$ cat config.mk
export PLATFORM = ihp-sg13g2
export DESIGN_NAME = usb_host_tx_scheduler
export DESIGN_NICKNAME = d
export VERILOG_FILES = /design/src/rtl/usb_host_tx_scheduler.sv
export SDC_FILE = /design/constraint.sdc
export NUM_CORES = 1
export LEC_CHECK = 0
export BUFFER_PORTS_ARGS = -buffer_cell sg13g2_buf_1
export CAP_MARGIN = 20
export CELL_PAD_IN_SITES_DETAIL_PLACEMENT = 1
export CELL_PAD_IN_SITES_GLOBAL_PLACEMENT = 2
export CORE_MARGIN = 18
export CORE_UTILIZATION = 25
export DETAILED_ROUTE_END_ITERATION = 16
export PLACE_DENSITY_LB_ADDON = 0.12
export SKIP_CTS_REPAIR_TIMING = 1
export SYNTH_ARGS = -nofsm -noshare
export SYNTH_HDL_FRONTEND = slang
export SYNTH_SLANG_ARGS = --single-unit
$ cat constraint.sdc
create_clock -name clk -period 2.15 [get_ports clk]
set_input_delay 0.645 -clock clk [delete_from_list [all_inputs] [get_ports clk]]
set_output_delay 0.645 -clock clk [all_outputs]
set_load 0.05 [all_outputs]
$ cat src/rtl/usb_host_tx_scheduler.sv
// Packet-granular arbiter for the shared USB host PHY transmit path.
// Whole-packet grants, inter-packet gap, frame timer with end-of-frame guard, stall watchdog.

module usb_host_tx_req_lane #(
  parameter bit URGENT = 1'b0
) (
  input  logic valid_i,
  input  logic sel_i,
  input  logic phy_ready_i,
  input  logic eof_win_i,
  output logic elig_o,
  output logic ready_o
);
  // Only the urgent requester may open a packet inside the end-of-frame guard
  assign elig_o  = valid_i & (URGENT | ~eof_win_i);
  assign ready_o = sel_i & phy_ready_i;
endmodule

module usb_host_tx_scheduler #(
  parameter int NUM_REQ      = 4,
  parameter int FRAME_CYCLES = 60000,
  parameter int EOF_GUARD    = 1200,
  parameter int IPG_CYCLES   = 4,
  parameter int STALL_CYCLES = 256,
  localparam int GW  = (NUM_REQ > 1) ? $clog2(NUM_REQ) : 1,
  localparam int FW  = (FRAME_CYCLES > 1) ? $clog2(FRAME_CYCLES) : 1,
  localparam int SW  = $clog2(STALL_CYCLES + 1),
  localparam int GPW = $clog2(IPG_CYCLES + 2)
) (
  input  logic                 clk,
  input  logic                 rst_n,
  input  logic [NUM_REQ-1:0]   req_valid,
  input  logic [8*NUM_REQ-1:0] req_data,
  input  logic [NUM_REQ-1:0]   req_last,
  output logic [NUM_REQ-1:0]   req_ready,
  output logic [7:0]           phy_tx_data,
  output logic                 phy_tx_valid,
  input  logic                 phy_tx_ready,
  output logic                 grant_valid,
  output logic [GW-1:0]        grant_id,
  output logic                 frame_start,
  output logic                 err_stall
);

  typedef enum logic [1:0] {IDLE, XFER, GAP} state_e;

  state_e           st_q, st_d;
  logic [GW-1:0]    gid_q, gid_d;
  logic [GPW-1:0]   gap_q, gap_d;
  logic [SW-1:0]    stall_q, stall_d;
  logic [FW-1:0]    frm_q, frm_d;
  logic             fs_q, err_q, err_d;
  logic             frame_wrap, eof_win, xfer;
  logic [NUM_REQ-1:0] elig;
  logic             any_elig, acc, acc_last, stall_hit;
  logic [GW-1:0]    pick;

  // Frame timer
  always_comb begin
    frame_wrap = (frm_q == FW'(FRAME_CYCLES - 1));
    frm_d      = frame_wrap ? '0 : frm_q + FW'(1);
    eof_win    = (EOF_GUARD > 0) && (frm_q >= FW'(FRAME_CYCLES - EOF_GUARD));
  end

  assign xfer = (st_q == XFER);

  for (genvar i = 0; i < NUM_REQ; i++) begin : g_lane
    usb_host_tx_req_lane #(.URGENT(i == 0)) u_lane (
      .valid_i     (req_valid[i]),
      .sel_i       (xfer && (gid_q == GW'(i))),
      .phy_ready_i (phy_tx_ready),
      .eof_win_i   (eof_win),
      .elig_o      (elig[i]),
      .ready_o     (req_ready[i])
    );
  end

  // Lowest index wins
  always_comb begin
    any_elig = 1'b0;
    pick     = '0;
    for (int i = NUM_REQ - 1; i >= 0; i--) begin
      if (elig[i]) begin
        any_elig = 1'b1;
        pick     = GW'(i);
      end
    end
  end

  assign grant_valid  = xfer;
  assign grant_id     = gid_q;
  assign phy_tx_valid = xfer & req_valid[gid_q];
  assign phy_tx_data  = xfer ? req_data[{gid_q, 3'b000} +: 8] : 8'h00;
  assign frame_start  = fs_q;
  assign err_stall    = err_q;

  always_comb begin
    acc       = phy_tx_valid & phy_tx_ready;
    acc_last  = acc & req_last[gid_q];
    stall_hit = ~acc && (stall_q == SW'(STALL_CYCLES - 1));
  end

  always_comb begin
    st_d    = st_q;
    gid_d   = gid_q;
    gap_d   = gap_q;
    stall_d = stall_q;
    err_d   = 1'b0;
    unique case (st_q)
      IDLE: begin
        stall_d = '0;
        if (any_elig) begin
          gid_d = pick;
          st_d  = XFER;
        end
      end
      XFER: begin
        // A last-byte accept always wins over a coincident timeout
        if (acc) begin
          stall_d = '0;
          if (acc_last) begin
            st_d  = GAP;
            gap_d = GPW'(IPG_CYCLES);
          end
        end else if (stall_hit) begin
          st_d    = GAP;
          gap_d   = GPW'(IPG_CYCLES);
          stall_d = '0;
          err_d   = 1'b1;
        end else begin
          stall_d = stall_q + SW'(1);
        end
      end
      GAP: begin
        // Leave on the cycle the count reaches 1 (or starts at 0): GAP spans max(IPG,1) cycles
        if (gap_q != '0) gap_d = gap_q - GPW'(1);
        if (gap_q <= GPW'(1)) st_d = IDLE;
      end
      default: st_d = IDLE;
    endcase
  end

  always_ff @(posedge clk or negedge rst_n) begin
    if (!rst_n) begin
      st_q    <= IDLE;
      gid_q   <= '0;
      gap_q   <= '0;
      stall_q <= '0;
      frm_q   <= '0;
      fs_q    <= 1'b0;
      err_q   <= 1'b0;
    end else begin
      st_q    <= st_d;
      gid_q   <= gid_d;
      gap_q   <= gap_d;
      stall_q <= stall_d;
      frm_q   <= frm_d;
      fs_q    <= frame_wrap;
      err_q   <= err_d;
    end
  end

endmodule
## Word-level counts from Yosys, hierarchy flattened

Cells that the tools add are included.
Widths: inputs -> output; s select.

| word-level totals | value |
|---|---|
| logic and storage cells | 82 |
| register bits | 34 |
| output and inout bits | 18 |

| cells by class | value |
|---|---|
| reduce and logical (&&, ||, !) cells | 13 |
| $lt $le $gt $ge | 3 |
| shift operators | 1 |
| eq/ne operators | 12 |
| add/sub/neg operators | 3 |
| mux-type cells | 31 |
| bitwise gates (word level) | 12 |

Operators with widths:

| kind | count |
|---|---|
| $shiftx 32x6->8 | 1 |
| $mux 2 | 9 |
| $mux 9 | 2 |
| $pmux 9 s2 | 1 |
| $add 16x1->16 const B | 1 |
| $eq 16x16->1 const B | 1 |
| $ge 16x16->1 const B | 1 |
| $mux 16 | 1 |
| $mux 3 | 4 |
| $and 1x1->1 | 10 |
| $add 9x1->9 const B | 1 |
| $eq 9x8->1 const B | 1 |
| $mux 1 | 9 |
| $mux 8 | 1 |
| $reduce_and 4->1 | 2 |
| $eq 2x2->1 const B | 3 |
| $ne 2x2->1 const B | 3 |
| $pmux 2 s3 | 1 |
| $pmux 3 s2 | 1 |
| $logic_and 1x1->1 | 5 |
| $bmux 1 s2 | 2 |
| $eq 2x1->1 const B | 2 |
| $logic_not 2->1 | 2 |
| $reduce_bool 2->1 | 2 |
| 8 further kinds | 9 |

## Depth between registers and ports, before layout

Gate-level depths: netlist of the first run.

| depth | value |
|---|---|
| word-level depth | 9 |
| depth in mapped cells | 7 |
| depth with buffers taken out | 5 |

## Cells and area by module

From an unflattened synthesis of the first run, not the netlist that was laid out.

| second synthesis, totals | value |
|---|---|
| cell total of the unflattened synthesis | 208 |
| area, all modules | 3,594.1 um^2 |

By module, submodules not included:

| module | area an instance (um^2) | cells an instance | instances |
|---|---|---|---|
| usb_host_tx_scheduler | 3,512.5 | 200 | 1 |
| usb_host_tx_req_lane at g_lane[1].u_lane ... | 21.8 | 2 | 3 |
| usb_host_tx_req_lane at g_lane[0].u_lane | 16.3 | 2 | 1 |

## Worst setup path before layout of the first run

No wires, ideal clock.

| timing | value |
|---|---|
| path kind | input -> output |
| start | in req_valid[2] |
| end | out phy_tx_valid |
| arrival | 1,240 ps |
| slack | 265 ps |
| stages on the path | 2 |
| path buffers | 0 |
| required time | 1,505 ps |
| cell sequence | mux4_1 nor2b_1 |

| on the way | value |
|---|---|
| cells in the longest elaborated chain, start to end | 3 |

Ends and longest elaborated chain:

| element | RTL line | RTL |
|---|---|---|
| start: declaration | 32 | `input logic [NUM_REQ-1:0] req_valid,` |
| $bmux 1 s2 | 92 | `assign phy_tx_valid = xfer & req_valid[gid_q];` |
| $mux 1 (implied by the code) | 92 |  |
| $and 1x1->1 | 92 |  |
| end: declaration | 37 | `output logic phy_tx_valid,` |

Every way passes these cells. The select of a mux whose other input is x is not followed.

## Final worst setup path of the first run

| timing | value |
|---|---|
| start | reg st_q[0] |
| end | out req_ready[0] |

| on the way | value |
|---|---|
| cells in the longest elaborated chain, start to end | 3 |

Ends and longest elaborated chain:

| element | RTL line | RTL |
|---|---|---|
| start: declaration | 47 | `state_e st_q, st_d;` |
| start signal: assignment | 153 | `st_q <= st_d;` |
| $eq 2x1->1 | 65 | `assign xfer = (st_q == XFER);` |
| $logic_and 1x1->1 | 70 | `.sel_i (xfer && (gid_q == GW'(i))),` |
| $and 1x1->1 | 16 | `assign ready_o = sel_i & phy_ready_i;` |
| end: declaration | 35 | `output logic [NUM_REQ-1:0] req_ready,` |

Every way passes these cells.

==> summary.md, run 1 <==
The flow ran to the end, and the final reports show no timing, DRC or antenna violations. The die width was 158 um. The cell count of the worst reg-to-reg path came out at 7. In the layout the commonest cells are 73 x buf_1, 34 x dfrbpq_1, 22 x o21ai_1.

The post-synthesis net count was 261; the largest net degree at the start of global routing was 9. CTS built an H-tree with a depth of 3. The number of buffers on the longest clock path is 2, and the top-level I/O count is 61.

Most common cell after layout, fill and taps aside: buf_1. TritonCTS built the clock tree. The final antenna-violating net count is 0, and the final wirelength is 8210 um. Synthesis inferred 34 register bits. Dividing the synthesized area by the synthesized cell count gives 16.9 um^2. For this configuration, the core starts out at a cell density of 26.0%. For the total of warnings raised by yosys, the log shows 1. The setup TNS is 0 ns. The run gives 0 as the max-capacitance violation count. Ranked by total cell area, the synthesized netlist is headed by dfrbpq_1 45%, mux4_1 10%, o21ai_1 5.4%. Headroom to the max-slew limit came out at 87.4%. In this run the worst hold path is classified as flop to flop. During placement, the flow inserted port buffers numbering 60.

The final hold violation count is 0. The core area is 14200 um^2. The arrival time at the worst endpoint is 1.30 ns. TritonCTS created 9 clock buffers. For this run, the total global-route usage over all layers was measured as 4.83%. After layout, the minimum clock period comes to 1.94 ns. The first global-routing pass estimated 13100 um of wire. Across all register-to-register paths, the minimum setup slack is 0.71 ns. Sequential cells were found to cover 45.1% of the synthesized design area. The logs give 0 for the number of DRC violations after detailed routing and 0 for the number of inserted diodes. The logs give 31 for the number of distinct library cells after synthesis and 4 for the first-pass detailed-route iteration total. Cell type with the largest total area after synthesis: dfrbpq_1. The flow inserted 0 tap cells. The number of antenna violations at the first check in global routing was 0.

For this block, the via count after detailed routing is 1756. Detailed placement finished with a half-perimeter wire length of 6610 um. Number of max-fanout violations in the final report: 0.

In this run the critical register-to-register path is captured at stall_q[1]. For the source-to-sink clock delay at the later pin of the worst-skew pair, the log shows 0.23 ns. The classification of the worst setup path is flop to output pin.

The post-route netlist has 4.07% of its cells at a drive strength greater than 1. The growth of design area from synthesis to finish works out to 15.9%. The floorplan step set the die height to 158 um. Endpoint of the worst setup timing path: req_ready[0]. Kind of start point of the critical path: a flop. In this run the worst path has a maximum fanout of 7.

The endpoint type of the worst setup path is an output pin. Overall power consumption after layout is estimated at 2.19 mW. The proportion of netlist area held by the largest area contributor came out at 45.1%.

The cell area after technology mapping was 3690 um^2. The clock transition at the register clock pins on the worst setup and hold paths after CTS is 0.05 ns, and the total grt overflow is 0. The critical path data required time is 1.50 ns, and the routed length on Metal2 is 4780 um. After layout, the worst path uses 90.3% of the clock period.

The areal power density over the cells works out to 513 nW/um^2. IR analysis of the VDD net gives a maximum drop of 0.00438 V. Setup repair after global routing left no endpoint under its margin.

Row generation in the floorplan step produced 31 rows. The run gives 0 as the number of setup violations in the final report. In this run the critical register-to-register path is launched from grant_id[0]. The die area was 24800 um^2; the slew at the pin closest to its max-slew limit was 0.317 ns. After detailed routing, the Metal4 layer carries 40 um of wire. The average wire per standard cell was 27.8 um.

The maximum clock rate is 515 MHz, and the count of final max-slew check failures is 0. In the synthesized netlist, the number of instances is 218. For the utilization after layout, the log shows 30.2%.

The number of global-route vias before repair was 1940; the average vias per placed instance was 5.95. Critical path startpoint: st_q[0]. The sink count of the clock tree came out at 34. The final net count was 334. The analysis attributes to cell leakage a power of 605 nW. CTS placed an instance of buf_4 at the clock tree root.

Routability-driven placement finished with a final weighted congestion of 0.457. Wire segments on Metal3 add up to 3400 um in the final route. After the first detailed-routing iteration, the DRC count stood at 79. The worst clock skew came out at 0.00759 ns.
## registers in the layout, indices dropped and copies added, names as in the netlist
signal,flops
err_stall,1
frame_start,1
frm_q,16
gap_q,3
grant_id,2
st_q,2
stall_q,9
## Yosys cell counts (all sizes together)
cell,count
nor3,6
nand3b,3
o21ai,22
mux2,1
nand2b,4
buf,13
or4,2
or2,2
a22oi,1
xor2,4
a221oi,1
and2,7
inv,15
or3,1
nand3,13
xnor2,8
nor2b,11
dfrbpq,34
and3,2
nor2,18
nor4,3
and4,3
nand4,6
nand2,14
a21o,6
a21oi,8
mux4,10
## metrics by stage
step,hold slack (ns),cell area (um^2),cells,worst slack (ns)
finish,0.276,4280,295,0.208
detailed placement,0.264,4120,280,0.190
CTS,0.277,4280,295,0.173
floorplan,0.245,3690,218,0.265
global route,0.303,4280,295,0.0683
global placement,0.261,4120,280,0.201
## cells by family (layout without fill, tap and decap cells)
kind of cell,after synthesis,in the layout,synth area share [%]
AND/OR/NAND/NOR,95,95,23.5
multiplexers,11,11,10.8
XOR/XNOR,12,12,4.72
buffers and inverters,28,105,5.55
flip-flops,34,34,45.1
AO/OA/AOI/OAI,38,38,10.3
## worst min-delay path by stage
stage	startpoint	to	slack (ns)	depth (start not counted)
after CTS	stall_q[8]	stall_q[8]	0.28	2
after floorplan	stall_q[8]	stall_q[8]	0.24	2
after global placement	stall_q[8]	stall_q[8]	0.26	2
after global routing	stall_q[8]	stall_q[8]	0.30	2
after detailed placement	stall_q[8]	stall_q[8]	0.26	2
final	stall_q[8]	stall_q[8]	0.28	2
## layer usage
layer   share of wire, %  GRT usage [%]  vias to the layer above
Metal1                 -              -                      953
Metal2                58           12.4                      795
Metal3                41           7.45                        8
Metal4              0.49              0                        0
Metal5                 0              0                        -
## worst max-delay path: stages (launching register included)
cell,delay (ns)
dfrbpq_1,0.26
nand2b_1,0.22
inv_1,0.15
nand2_1,0.10
nor3_1,0.10
buf_1,0.24
## final cells by class
cell class                 count  area, um^2
inverter                      15        81.6
clock buffer                   9         131
timing repair buffer          75         548
fill                        1057        9890
multi-input combinational    156        1820
clock inverter                 6        32.7
sequential                    34        1670
## where the power goes
part | switching, mW | internal (mW)
logic | 0.492 | 0.345
registers | 0.0734 | 0.957
clock network | 0.165 | 0.162
No activity file was read; power rests on OpenSTA's default activity.
==> run 2: changes to the inputs <==
--- a/config.mk
+++ b/config.mk
@@ -5,13 +5,13 @@
 export SDC_FILE = /design/constraint.sdc
 export NUM_CORES = 1
 export LEC_CHECK = 0
-export BUFFER_PORTS_ARGS = -buffer_cell sg13g2_buf_1
 export CAP_MARGIN = 20
 export CELL_PAD_IN_SITES_DETAIL_PLACEMENT = 1
 export CELL_PAD_IN_SITES_GLOBAL_PLACEMENT = 2
 export CORE_MARGIN = 18
 export CORE_UTILIZATION = 25
 export DETAILED_ROUTE_END_ITERATION = 16
+export DONT_BUFFER_PORTS = 1
 export PLACE_DENSITY_LB_ADDON = 0.12
 export SKIP_CTS_REPAIR_TIMING = 1
 export SYNTH_ARGS = -nofsm -noshare
==> run 2 against run 1 <==
Against the previous run: clock skew shrank 0.00053 ns; worst setup slack worse by 0.038 ns; non-clock buffer count decreased by 54; worst hold slack worse by 0.0055 ns; critical endpoint is now phy_tx_data[1]; largest power group unchanged.
==> summary.md, run 2 (synthesis gave the netlist of run 1 again) <==
The logs give 0 (unchanged) for the final antenna-violating net count and 0.466 (+1.9%) for the routability congestion estimate. The run gives 1820 um^2 (unchanged) as the area taken by multi-input logic gates. The tools report the utilization after layout as 27.5% (-2.7 points). The normalized max-slew margin is 87.3% (about the same). The tools report the max-capacitance violation count as 0 (unchanged). The number of max-fanout violations in the final report came out at 0 (unchanged).

The die area is 24800 um^2 (unchanged). The minimum period implied by the final worst setup slack was 1.98 ns (+0.0375 ns). The tools report the total number of vias as 1590 (-9.5%). The origin of the critical flop-to-flop path was grant_id[0].

The routed length on Metal4 is 65 um (+63%), and the die width is 158 um (unchanged). The power consumption was 2.15 mW (-2.0%). TritonCTS built the clock tree. Count of final max-slew check failures: 0 (unchanged).

The critical path data required time is 1.50 ns (about the same). The number of setup violations in the final report is 0 (unchanged), and the buffers plus inverters on the worst setup path is 2 (unchanged). The number of antenna violations at the first check in global routing was 0 (unchanged). The routed length on Metal3 is 2910 um (-14%), and the post-route non-filler standard cell count is 241 (-18%). The placed cell area is 3730 um^2 (-9.3%), and the final net count is 280 (-16%). Average wire per standard cell: 31.5 um (+13%). The run gives 61 (unchanged) as the top-level I/O count. The worst hold slack after final layout was 0.271 ns (-0.00550 ns); the tap cell count was 0 (unchanged). The number of buffers inserted by port buffering is 0 (-100%). The logs give 505 MHz (-1.9%) for the maximum clock rate and 633 nW (+4.7%) for the cell leakage power. The worst setup path is launched from a flop. The number of DRC violations after detailed routing is 0 (unchanged). Arrival time at the worst endpoint: 1.33 ns (+0.03 ns). The total non-filler cell area in the finished layout is 3900 um^2 (-9.0%), and the total grt overflow is 0 (unchanged).

The tools report the routed length on Metal2 as 4610 um (-3.4%). The register with the most flip-flops was frm_q. The worst hold path belongs to the class flop to flop. The setup TNS was 0 ns (unchanged). Area occupied by registers: 1670 um^2 (unchanged). The post-layout worst setup margin came out at 0.170 ns (-0.0375 ns). The core area was 14200 um^2 (unchanged). The delay of the slowest cell on the worst path works out to 0.34 ns (+0.08 ns). The ratio of final minimum period to clock period was 92.1% (+1.7 points). The critical path goes through buf_2 -> mux4_1 -> nor2b_1 -> buf_1. The fraction of layout instances using a drive strength above 1 is 6.64% (+2.6 points).

In this design, the largest share of critical-path delay is due to buffers and inverters. The most common cell after layout, fill and taps aside was dfrbpq_1. The maximum fanout count along the critical path is 7 (unchanged). The startpoint identified for the worst hold timing path is stall_q[8].

The tools report the final hold violation count as 0 (unchanged). For the worst clock skew, the log shows 0.00706 ns (-0.000529 ns). The wire length of the first global-routing pass was 12100 um (-7.1%). The iteration-0 DRC count of the detailed router is 101 (+28%), and the largest net degree at the start of global routing is 35 (+26). The number of buffers on the longest clock path is 2 (unchanged). The number of inserted diodes came out at 0 (unchanged). The flow ran to the end, and the final reports show no timing, DRC or antenna violations. The sink count of the clock tree is 34 (unchanged), and the vertical die dimension is 158 um (unchanged). The maximum vdd drop was 0.00300 V (-32%).

Clock tree synthesis selected as its root buffer the cell buf_4. In the layout the commonest cells are 34 x dfrbpq_1, 22 x o21ai_1, 21 x inv_1. The slowest stage cell on the critical path was dfrbpq_1.

For the number of instances in the placed design, the log shows 226 (-19%). The logs give 7590 um (-7.6%) for the final wirelength and 26.0% (unchanged) for the initial standard-cell utilization of the core. The classification of the worst setup path is flop to output pin. The tools report the detailed placer's ending HPWL as 5910 um (-11%).

The tools report the minimum setup slack after placement as 0.307 ns (+0.116 ns). The area growth from synthesis to layout is 5.50%. The areal power density over the cells came out at 552 nW/um^2 (+7.7%). The largest registers in the layout are frm_q: 16 flops, stall_q: 9 flops, gap_q: 3 flops.

The slew at the pin closest to its max-slew limit came out at 0.319 ns (+0.00167 ns). The worst setup path is captured at an output pin. The clock transition at the register clock pins on the worst setup and hold paths after CTS was 0.05 ns (about the same).

The number of global-route vias before repair is 1736 (-11%). The run gives 4 (unchanged) as the first-pass detailed-route iteration total. The source-to-sink clock delay at the later pin of the worst-skew pair is 0.23 ns (about the same), and the number of clock buffers inserted by TritonCTS is 9 (unchanged). For the number of filler cells placed in the layout, the log shows 1043 (-1.3%). The critical path startpoint was grant_id[0].

Setup repair after global routing left no endpoint under its margin. The site row count is 31 (unchanged), and the count of H-tree levels built during CTS is 3 (unchanged). The total global-route track usage came out at 4.46% (-0.37 points).

The average vias per placed instance was 6.60 (+11%). The number of flip-flops in the largest register was 16 (unchanged).
## run 2: worst min-delay path, delay by kind of cell, from the launching register on
kind / cells / cell delay [ns]
flops: 1 / 0.18
buf+inv: 1 / 0.02
simple gates: 1 / 0.04
## run 2: cell type report
cell class                 count  area share [%]
clock buffer                   9            3.35
clock inverter                 6           0.838
inverter                      15            2.10
multi-input combinational    156            46.8
sequential                    34            42.8
timing repair buffer          21            4.19
## run 2: final timing paths
path	endpoint	slack [ns]	cells past startpoint
max	phy_tx_data[1]	0.17	4
min	stall_q[8]	0.27	2
max reg2reg	stall_q[7]	0.72	5
min reg2reg	stall_q[8]	0.27	2
max in group asynchronous	err_stall	1.60	0
min in group asynchronous	grant_id[0]	0.52	0
## run 2: per-layer routing
layer   global-route usage (%)  vias to the layer above  share of wire (%)
Metal2                    12.0                      735                 61
Metal1                       -                      840                  -
Metal5                       0                        -                  0
Metal4                       0                        0               0.86
Metal3                    6.44                       15                 38
## run 2: where the power goes
part	switching, mW	total [mW]	internal (mW)
combinational	0.463	0.789	0.326
clock	0.166	0.328	0.162
sequential	0.0760	1.03	0.958
==> run 3: changes to the inputs <==
--- a/config.mk
+++ b/config.mk
@@ -16,4 +16,5 @@
 export SKIP_CTS_REPAIR_TIMING = 1
 export SYNTH_ARGS = -nofsm -noshare
 export SYNTH_HDL_FRONTEND = slang
+export SYNTH_HIERARCHICAL = 1
 export SYNTH_SLANG_ARGS = --single-unit
==> run 3 against run 2 <==
Against the previous run: clock power shrank 2%; via count shrank 4.0%; critical path type unchanged; fmax grew 1.2%; worst hold slack gained 0.021 ns; synthesized cell count shrank 4.6%; die area shrank 2.1%; sequential share of layout area grew 0.71 points; combinational power grew 13%; final cell count shrank 6.2%; wire length shrank 0.13%; utilization shrank 0.12 points; register-to-register slack gained 0.03 ns.
==> summary.md, run 3 <==
Vertical die dimension: 156 um (-1.0%). For the wire length of the first global-routing pass, the log shows 11800 um (-2.9%). By area, the combinational part of the netlist is dominated by simple AND/OR/NAND/NOR gates. The die width was 156 um (-1.0%); the number of setup violations in the final report was 0 (unchanged). In the final layout, the registers with the most flip-flops are frm_q: 16 flops, stall_q: 9 flops, gap_q: 3 flops.

The tap cell count came out at 0 (unchanged). The tree is rooted in a buf_4. The tools report the total number of vias as 1526 (-4.0%). The final wirelength is 7580 um (-0.13%), and the fraction of layout instances using a drive strength above 1 is 8.41% (+1.8 points). The final net count is 265 (-5.4%). The tools report the count of H-tree levels built during CTS as 3 (unchanged). The minimum period implied by the final worst setup slack is 1.96 ns (-0.0238 ns), and the number of antenna violations at the first check in global routing is 0 (unchanged). The cell area after technology mapping was 3590 um^2 (-2.7%); the buffers plus inverters on the worst setup path was 3 (+1). The final hold violation count is 0 (unchanged), and the number of distinct library cells after synthesis is 27 (-13%). The register with the most flip-flops is frm_q. The die area came out at 24300 um^2 (-2.1%). Arrival time at the worst endpoint: 1.31 ns (-0.02 ns). The run gives 0.00310 V (+3.3%) as the maximum vdd drop. The tools report the worst hold slack after final layout as 0.291 ns (+0.0208 ns).

The power consumption is 2.26 mW (+5.1%). The count of final max-slew check failures is 0 (unchanged), and the number of buffers on the longest clock path is 2 (unchanged). The cell count of the worst reg-to-reg path is 5 (unchanged).

By instance count, the leading cell after synthesis is dfrbpq_1. The largest net degree at the start of global routing came out at 35 (unchanged). The area growth from synthesis to layout is 6.61%.

The tools report the number of DRC violations after detailed routing as 0 (unchanged). The final antenna-violating net count is 0 (unchanged), and the number of max-fanout violations in the final report is 0 (unchanged). The logs give 208 (-4.6%) for the gate count of the mapped netlist and 14000 um^2 (-1.2%) for the core area.

The number of buffers inserted by port buffering works out to 0 (unchanged). The flow ran to the end, and the final reports show no timing, DRC or antenna violations. The total non-filler cell area in the finished layout is 3830 um^2 (-1.6%), and the ratio of final minimum period to clock period is 91.0% (-1.1 points). The synthesized design spends more area on one cell type than any other, namely dfrbpq_1. The worst hold path terminates at frm_q[3]. Top-level I/O count: 61 (unchanged).

Delay of the slowest cell on the worst path: 0.36 ns (+0.02 ns). For the number of global-route vias before repair, the log shows 1710 (-1.5%). For the worst clock skew, the log shows 0.00710 ns (+0.0000374 ns). By startpoint and endpoint, the worst setup path is classified as flop to output pin. Synthesized-area fraction occupied by ao, oa, aoi and oai cells: 8.32% (-1.9 points). The tools report the routability congestion estimate as 0.687 (+48%). The post-layout worst setup margin is 0.194 ns (+0.0238 ns), and the fraction of synthesized area in multiplexers is 11.6% (+0.80 points). The top cell types in the final layout, fill and taps aside, are 34 x dfrbpq_1, 19 x inv_1, 18 x and2_1. The count of cells along the worst hold path is 1 (-1). The first-pass detailed-route iteration total came out at 4 (unchanged). The maximum fanout count along the critical path came out at 8 (+1). The gate family responsible for the most delay along the worst path is buffers and inverters.

The endpoint of the most critical register-to-register path is frm_q[15]. The areal power density over the cells is 590 nW/um^2 (+6.9%), and the iteration-0 DRC count of the detailed router is 62 (-39%). The run gives 0 (unchanged) as the max-capacitance violation count. By area the synthesized netlist is led by dfrbpq_1 46%, mux4_1 11%, and2_1 4.5%.

The initial standard-cell utilization of the core is 25.7% (-0.39 points). The tools report the number of inserted diodes as 0 (unchanged). The minimum setup slack after placement is 0.398 ns (+0.0914 ns). The average wire per standard cell works out to 33.5 um (+6.5%). The total of warnings raised by yosys is 7 (+6). Setup repair after global routing left no endpoint under its margin. The post-synthesis share of cell area spent on and, or, nand and nor gates works out to 24.0% (+0.49 points). Start point of the worst min-delay path: frm_q[3]. Detailed placer's ending HPWL: 6050 um (+2.3%).

TritonCTS built the clock tree. The worst setup slack for register-to-register paths came out at 0.75 ns (+0.03 ns). The fraction of synthesized cell area in xor and xnor cells was 6.06% (+1.3 points). STA classifies the critical path endpoint as an output pin. Ranked by instance count, the synthesized netlist is headed by 34 x dfrbpq_1, 18 x and2_1, 16 x nor2_1, 14 x nand2_1, 13 x inv_1.

For the sink count of the clock tree, the log shows 34 (unchanged). The total grt overflow came out at 0 (unchanged). The setup TNS came out at 0 ns (unchanged). The average vias per placed instance is 6.75 (+2.3%), and the source-to-sink clock delay at the later pin of the worst-skew pair is 0.23 ns (about the same). The share of synthesized area occupied by flip-flops and latches is 46.3% (+1.2 points), and the normalized max-slew margin is 85.6% (-1.7 points). Slowest stage cell on the critical path: dfrbpq_1. The run gives 511 MHz (+1.2%) as the maximum clock rate.

The register bit total from synthesis was 34 (unchanged). The min-delay analysis places its worst path in the category flop to flop. Among all flip-flop cells after synthesis, the most frequent one is dfrbpq_1. The post-synthesis net count came out at 251 (-3.8%).

The startpoint identified for the worst register-to-register timing path is frm_q[1]. The clock transition at the register clock pins on the worst setup and hold paths after CTS is 0.04 ns (about the same). The most common cell after layout, fill and taps aside was dfrbpq_1. Slew at the pin closest to its max-slew limit: 0.362 ns (+0.0428 ns).

The kind of start point of the critical path was a flop. The total global-route track usage was 4.55% (+0.094 points); the number of clock buffers inserted by TritonCTS was 9 (unchanged). The critical path data required time is 1.50 ns (about the same). The synthesized area per cell came out at 17.3 um^2 (+2.0%). Walking the worst path, the cells encountered are buf_2 -> buf_1 -> nand2_1 -> nor2_1 -> and2_1 -> buf_8. The cell leakage power was 633 nW (about the same). The placed cell area was 3670 um^2 (-1.7%); the proportion of netlist area held by the largest area contributor was 46.3% (+1.2 points). The site row count is 31 (unchanged), and the number of flip-flops in the largest register is 16 (unchanged).
==> run 3: cell count changes in the layout (fill, tap and decap cells not counted), moves of 5 or more <==
cell      delta
nand2b_1     +5
and2_1      +11
nor2b_1      -7
o21ai_1     -11
a22oi_1      +5
buf_1       -10
==> run 3: power by group <==
part	switching, mW	internal (mW)	total [mW]
clock network	0.160	0.162	0.322
logic	0.542	0.352	0.894
registers	0.0907	0.955	1.05
total	0.793	1.47	2.26
==> run 3: final cells by class <==
class	count	area, um^2
Clock buffer	9	131
Inverter	13	70.8
Fill cell	1008	10200
Sequential cell	34	1670
Clock inverter	6	32.7
Timing Repair Buffer	11	134
Multi-Input combinational cell	153	1800
==> run 3: how the worst max path moves through the flow <==
stage / endpoint / cells after the start / startpoint / slack (ns)
3_5_place_dp: phy_tx_valid / 2 / req_valid[2] / 0.40
3_3_place_gp: phy_tx_valid / 2 / req_valid[2] / 0.41
4_1_cts: req_ready[3] / 6 / grant_id[0] / 0.16
6_report: req_ready[3] / 6 / grant_id[0] / 0.19
2_1_floorplan: phy_tx_data[2] / 4 / grant_id[0] / 0.26
5_1_grt: req_ready[3] / 6 / grant_id[0] / 0.05
==> run 3: metrics by stage <==
step	util (%)	instances
after floorplan	-	208
after global placement	26.2	211
after detailed placement	26.2	211
after CTS	27.4	226
after global routing	27.4	226
final	27.4	226
==> run 3: kinds of logic after synthesis <==
family                 after synthesis
XOR/XNOR                            15
flip-flops                          34
buffers and inverters               21
AO/OA/AOI/OAI                       30
AND/OR/NAND/NOR                     96
multiplexers                        12
==> run 3: layer usage <==
metal	track usage (%)	vias up	routed length (um)	part of all wire, %
Metal1	-	793	-	-
Metal2	9.83	720	3410	45
Metal3	8.48	13	4140	55
Metal4	0	0	34	0.45
Metal5	0	-	0	0
